[config.mk]
export PLATFORM = ihp-sg13g2
export DESIGN_NAME = char_uart_tx
export DESIGN_NICKNAME = d
export VERILOG_FILES = /design/src/rtl/char_uart_tx.sv
export SDC_FILE = /design/constraint.sdc
export NUM_CORES = 1
export LEC_CHECK = 0
export BUFFER_PORTS_ARGS = -buffer_cell sg13g2_buf_2
export CORE_MARGIN = 20
export CORE_UTILIZATION = 55
export DETAILED_ROUTE_END_ITERATION = 7
export GPL_TIMING_DRIVEN = 0
export PLACE_DENSITY = 0.75
export SYNTH_ARGS = -nofsm -noshare
export SYNTH_HDL_FRONTEND = slang
export SYNTH_SLANG_ARGS = --single-unit
[constraint.sdc]
create_clock -name CLK -period 1.6 [get_ports CLK]
set_clock_uncertainty 0.1 [all_clocks]
set_input_delay 0.08 -clock CLK [delete_from_list [all_inputs] [get_ports CLK]]
set_output_delay 0.08 -clock CLK [all_outputs]
set_load 0.01 [all_outputs]
[src/rtl/char_uart_tx.sv]
// Character FIFO feeding an 8N1 UART transmitter; optionally appends CR LF after
// each input burst so the one-char-per-clock stream can drain at line rate.
module char_uart_tx #(
    parameter int unsigned CLK_DIV     = 434,
    parameter int unsigned DEPTH       = 16,
    parameter bit          APPEND_CRLF = 1'b1
) (
    input  logic                     CLK,
    input  logic                     RST,
    input  logic [7:0]               char_i,
    input  logic                     valid_i,
    output logic                     txd,
    output logic                     busy,
    output logic                     overflow,
    output logic [$clog2(DEPTH):0]   fifo_level
);

    localparam int unsigned AW = $clog2(DEPTH);
    localparam int unsigned LW = AW + 1;
    localparam int unsigned CW = $clog2(CLK_DIV);
    localparam logic [LW-1:0] FULL     = LW'(DEPTH);
    localparam logic [CW-1:0] DIV_LAST = CW'(CLK_DIV - 1);

    typedef enum logic [1:0] {IDLE, START, DATA, STOP} state_t;

    state_t        state;
    logic [7:0]    mem [DEPTH];
    logic [AW-1:0] wr_ptr;
    logic [AW-1:0] rd_ptr;
    logic [1:0]    pending;
    logic          valid_q;
    logic [CW-1:0] div_cnt;
    logic [2:0]    bit_idx;
    logic [7:0]    shreg;

    logic          fall;
    logic [1:0]    pend_eff;
    logic          crlf_go;
    logic          wr_req;
    logic          wr_en;
    logic [7:0]    wr_data;
    logic          pop;

    // A falling edge of valid_i acts as pending=2 in the same cycle, so the CR
    // goes in immediately and a reload mid-sequence restarts from CR.
    always_comb begin
        fall     = APPEND_CRLF && valid_q && !valid_i;
        pend_eff = fall ? 2'd2 : pending;
        crlf_go  = APPEND_CRLF && !valid_i && (pend_eff != 2'd0);
        wr_req   = valid_i || crlf_go;
        wr_data  = valid_i ? char_i : ((pend_eff == 2'd2) ? 8'h0D : 8'h0A);
        wr_en    = wr_req && (fifo_level != FULL);
        pop      = (state == IDLE) && (fifo_level != '0);
    end

    assign busy = (state != IDLE) || (fifo_level != '0) || (pending != 2'd0);

    always_ff @(posedge CLK) begin
        if (wr_en) mem[wr_ptr] <= wr_data;
    end

    always_ff @(posedge CLK or posedge RST) begin
        if (RST) begin
            state      <= IDLE;
            txd        <= 1'b1;
            overflow   <= 1'b0;
            fifo_level <= '0;
            wr_ptr     <= '0;
            rd_ptr     <= '0;
            pending    <= 2'd0;
            valid_q    <= 1'b0;
            div_cnt    <= '0;
            bit_idx    <= '0;
            shreg      <= '0;
        end else begin
            valid_q <= valid_i;
            if (crlf_go) pending <= pend_eff - 2'd1;
            if (wr_req && !wr_en) overflow <= 1'b1;
            if (wr_en) wr_ptr <= wr_ptr + 1'b1;
            if (pop) rd_ptr <= rd_ptr + 1'b1;
            fifo_level <= fifo_level + {{AW{1'b0}}, wr_en} - {{AW{1'b0}}, pop};

            case (state)
                IDLE: begin
                    txd <= 1'b1;
                    if (pop) begin
                        shreg   <= mem[rd_ptr];
                        div_cnt <= '0;
                        txd     <= 1'b0;
                        state   <= START;
                    end
                end
                START: begin
                    if (div_cnt == DIV_LAST) begin
                        div_cnt <= '0;
                        bit_idx <= '0;
                        txd     <= shreg[0];
                        state   <= DATA;
                    end else begin
                        div_cnt <= div_cnt + 1'b1;
                    end
                end
                DATA: begin
                    if (div_cnt == DIV_LAST) begin
                        div_cnt <= '0;
                        if (bit_idx == 3'd7) begin
                            txd   <= 1'b1;
                            state <= STOP;
                        end else begin
                            bit_idx <= bit_idx + 1'b1;
                            shreg   <= shreg >> 1;
                            txd     <= shreg[1];
                        end
                    end else begin
                        div_cnt <= div_cnt + 1'b1;
                    end
                end
                STOP: begin
                    if (div_cnt == DIV_LAST) begin
                        div_cnt <= '0;
                        state   <= IDLE;
                    end else begin
                        div_cnt <= div_cnt + 1'b1;
                    end
                end
                default: state <= IDLE;
            endcase
        end
    end

endmodule

==> impl_summary.txt <==
----------------------------------------------------
[Clock network]
  Clock Path Buffers ... 3
  Maximum level of the CTS H-tree ... 5
  Clock tree root buffer cell ... sg13g2_buf_8
  CTS sink cnt ... roughly 170
  Clock transition at the registers of the reported paths ... about 30 ps
  Clock latency on the worst-skew pair ... between 300 and 400 ps
  Total clock buffers created by CTS ... 49
  Clock tree from TritonCTS ... built

[STA]
  Max-slew violation total from the final report ... 0
  RSZ-0062 raised after global routing ... false
  Min cycle time layout ... ~1500 ps
  Hold_ws ... 28.0 ps
  Number of failing hold endpoints at the final stage ... 0
  Portion of the clock cycle consumed by the worst path in the final layout ... between 90% and 100%
  Relative slew slack ... 84.9%
  Sum of negative setup slack ... 0 ps
  Transition at the pin with the smallest max-transition slack ... approximately 380 ps
  Max-fanout violation count ... 1
  Highest attainable clock frequency ... around 0.65 GHz
  Worst setup margin ... roughly 60 ps
  Setup-violating endpoint count in the final report ... 0

[Worst setup path]
  Crit path from ... rd_ptr[0]
  R2r startpoint ... rd_ptr[0]
  Crit-path max FO ... 8
  Worst-path cell chain ... buf_4, buf_8, buf_8, buf_4, buf_4, mux4_1, a221oi_1, o21ai_1
  Worst stage delay on the critical path ... roughly 260 ps
  Kind of critical path ... register to register
  CP max-delay cell ... sg13g2_mux4_1
  Setup slack of the worst register-to-register path ... 60 ps
  Critical R2R Capture ... shreg[1]
  Cell family with the largest share of critical-path delay ... buffers and inverters
  Worst endpoint data arrival time ... between 1500 and 2000 ps
  Total number of cells along the worst setup path ... 8
  Kind of end point of the critical path ... register
  Count of buffering cells on the critical path with inverters included ... 5
  Cell repeated most along the worst path ... sg13g2_buf_4
  Required @ worst endpoint ... 1740 ps
  End point of the critical path ... shreg[1]
  Worst R2R Path Depth ... 8
  Critical path launch point type ... register

[Job]
  Max-Cap Viols ... 0

[Route]
  Via-to-Cell Ratio ... ~6
  DRC errors left ... 0
  Total routed wirelength ... between 20 and 30 mm
  Violation count after the first detailed-route iteration ... about 390
  Vias after detailed routing ... 5473
  Post-detailed-route count of antenna-violating nets ... 0
  Number of detailed-route iterations in the first pass ... 4
  Average wire per standard cell ... roughly 31 um

[Pwr]
  Switching Fraction ... 19.8%
  Combinational group share of total power ... approximately a fifth
  Internal power ... between 10 and 15 mW
  Sw Pwr ... ~3.2 mW
  Peak supply drop ... roughly 0.0065 V
  Pwr dens ... approximately 890 nW/um2
  Leakage power total ... 644 nW
  Clock power share ... 27.4%
  Reg power frac ... a little over half

[Layout]
  Area of all placed cells without fillers ... roughly 18000 um2
  Proportion of layout cells with a drive suffix above 1 ... 14.2%
  # nets final ... 890
  Area growth syn-to-layout ... 21.3%
  Antenna diode count ... 0

[Yosys]
  Synth top area cells ... sg13g2_dfrbpq_1 56%, sg13g2_mux2_1 19%, sg13g2_mux4_1 6.7%, sg13g2_a21oi_1 1.7%, sg13g2_buf_1 1.5%
  Fraction of the yosys area taken by sequential cells ... between 50% and 60%
  Library cell with the highest instance count after synthesis ... sg13g2_dfrbpq_1
  Mean cell area of the mapped netlist ... between 20 and 25 um2
  Top cell types by occurrence after synthesis ... 168 x sg13g2_dfrbpq_1, 152 x sg13g2_mux2_1, 31 x sg13g2_buf_1
  Cell taking the most area after synthesis ... sg13g2_dfrbpq_1
  Top-area cell type share of the netlist area ... between 50% and 60%
  Unique masters post-synth ... 34
  Number of instances in the synthesized netlist ... around 630
  Number of warning messages in the yosys log ... 1
  Post-synth top flop ... sg13g2_dfrbpq_1
  Netlist Area Pre-Place ... 14800 um2
  FF+latch count, synth ... 168

[Placement]
  Instance area at placement ... 16100 um2
  Number of I/O port buffers ... 18
  Placer Congestion ... roughly 0.46
  Placed wire-length estimate after detailed placement ... 19.5 mm
  Worst setup timing slack at the placement stage ... -505 ps

[Floorplan]
  I/O pin total ... 19
  N_taps ... 0
  Number of rows created at floorplan ... 42
  Standard cell core area ... about 26000 um2
  Die height ... between 200 and 250 um
  Die width ... slightly above 200 um
  Initial cell density of the core ... between 50% and 60%
  Die area ... ~42000 um2

[Run status]
  Status ... complete, but fails checks
  Failing checks ... fanout limit

[Min path]
  Class of the tightest hold or removal check ... input pin to register

[Global route]
  Vias in the first global route ... about 5800
  Leftover overflow at the end of global routing ... 0
  Largest net degree at the start of global routing ... 17
  Global-route wire length before repair ... ~42 mm
  Overall global routing resource usage ... a little under a tenth
  Antenna violations before repair ... 0

----------------------------------------------------
-- timing repair --
item | CTS | global route
hold endpoints to repair | 9 | 2
resized for setup | 17 | 13
hold buffers | 2 | 1
pin swaps | 3 | 3
setup buffers | 3 | 12
setup endpoints to repair | 45 | 141
-- sequential cells by signal, summed over array words and instances (netlist names) --
register    flops
state           2
fifo_level      5
wr_ptr          4
shreg           8
div_cnt         9
mem           128
rd_ptr          4
bit_idx         3
pending         2
overflow        1
txd             1
valid_q         1
-- per-stage QoR --
stage / utilization [%] / std cells / total power, mW
3_5_place_dp: 62.1 / 811 / 11.5
3_3_place_gp: 61.2 / 778 / 11.3
4_1_cts: 68.6 / 873 / 15.9
5_1_grt: 69.2 / 885 / 16.5
6_report: 69.2 / 885 / 15.9
2_1_floorplan: - / 760 / 10.7
-- worst reg2reg max path: cells and delay by family (launching register included) --
kind	cells	stage delay, ps
AOI/OAI and AO/OA	2	290
buffers and inverters	5	590
DFF	1	170
muxes	1	260
-- kinds of logic (layout without fill, tap and decap cells) --
logic type | Yosys count | count (layout) | synth area share (%)
xor+xnor | 16 | 16 | 1.57
simple gates | 119 | 119 | 7.46
mux | 178 | 178 | 25.3
other cells | 1 | 128 | 0.0490
compound gates | 70 | 70 | 4.78
flops | 168 | 168 | 55.5
buf+inv | 81 | 206 | 5.30
-- layout by cell type, fill, tap and decap left out, drive strengths merged --
cell         Yosys  final
and4             2      2
nand4            7      7
a21oi           30     30
o21ai           19     19
or4              2      2
nor3            11     11
tiehi            1    128
nand2b          10     10
or2              8      8
a21o             5      5
mux2           152    152
nor4             3      3
inv             19     27
xnor2           13     13
dlygate4sd3      0      3
nand3b           3      3
and2            12     12
nor2b            7      7
a221oi           3      3
dfrbpq         168    168
mux4            26     26
xor2             3      3
nand3           15     15
nor2            20     20
nand2           16     16
buf             62    176
a22oi           13     13
and3             3      3
-- area by class of cell --
type / count / area [um2]
fill: 1110 / 8010
tie: 128 / 929
multi-input combinational: 383 / 5820
sequential: 168 / 8230
clock buffer: 49 / 1500
inverter: 19 / 103
buffer: 61 / 717
timing repair buffer: 69 / 630
clock inverter: 8 / 43.5
-- metal layers --
| metal | part of all wire (%) | GRT usage [%] | wire length [um] |
|---|---|---|---|
| Metal5 | 0 | 0 | 0 |
| Metal4 | 2.6 | 0.0423 | 726 |
| Metal2 | 53 | 22.6 | 14700 |
| Metal3 | 44 | 14.5 | 12300 |
-- power by group through the flow --
stage          Sequential [mW]  Clock [mW]  Combinational [mW]
2_1_floorplan             8.32           0                2.38
5_1_grt                   8.60        4.59                3.31
6_report                  8.48        4.37                3.07
4_1_cts                   8.48        4.40                3.03
3_3_place_gp              8.44           0                2.87
3_5_place_dp              8.52           0                2.98
-- how the worst min path moves through the flow --
stage          startpoint   endpoint  slack [ps]  depth (start not counted)
3_3_place_gp      valid_i    valid_q          90                          1
3_5_place_dp      valid_i    valid_q          90                          1
5_1_grt         char_i[4]  mem[7][4]          20                          4
4_1_cts         char_i[5]  mem[7][5]         0.3                          4
6_report        char_i[4]  mem[7][4]          30                          4
2_1_floorplan     valid_i    valid_q          10                          0
Power figures use the tool's default switching activity.
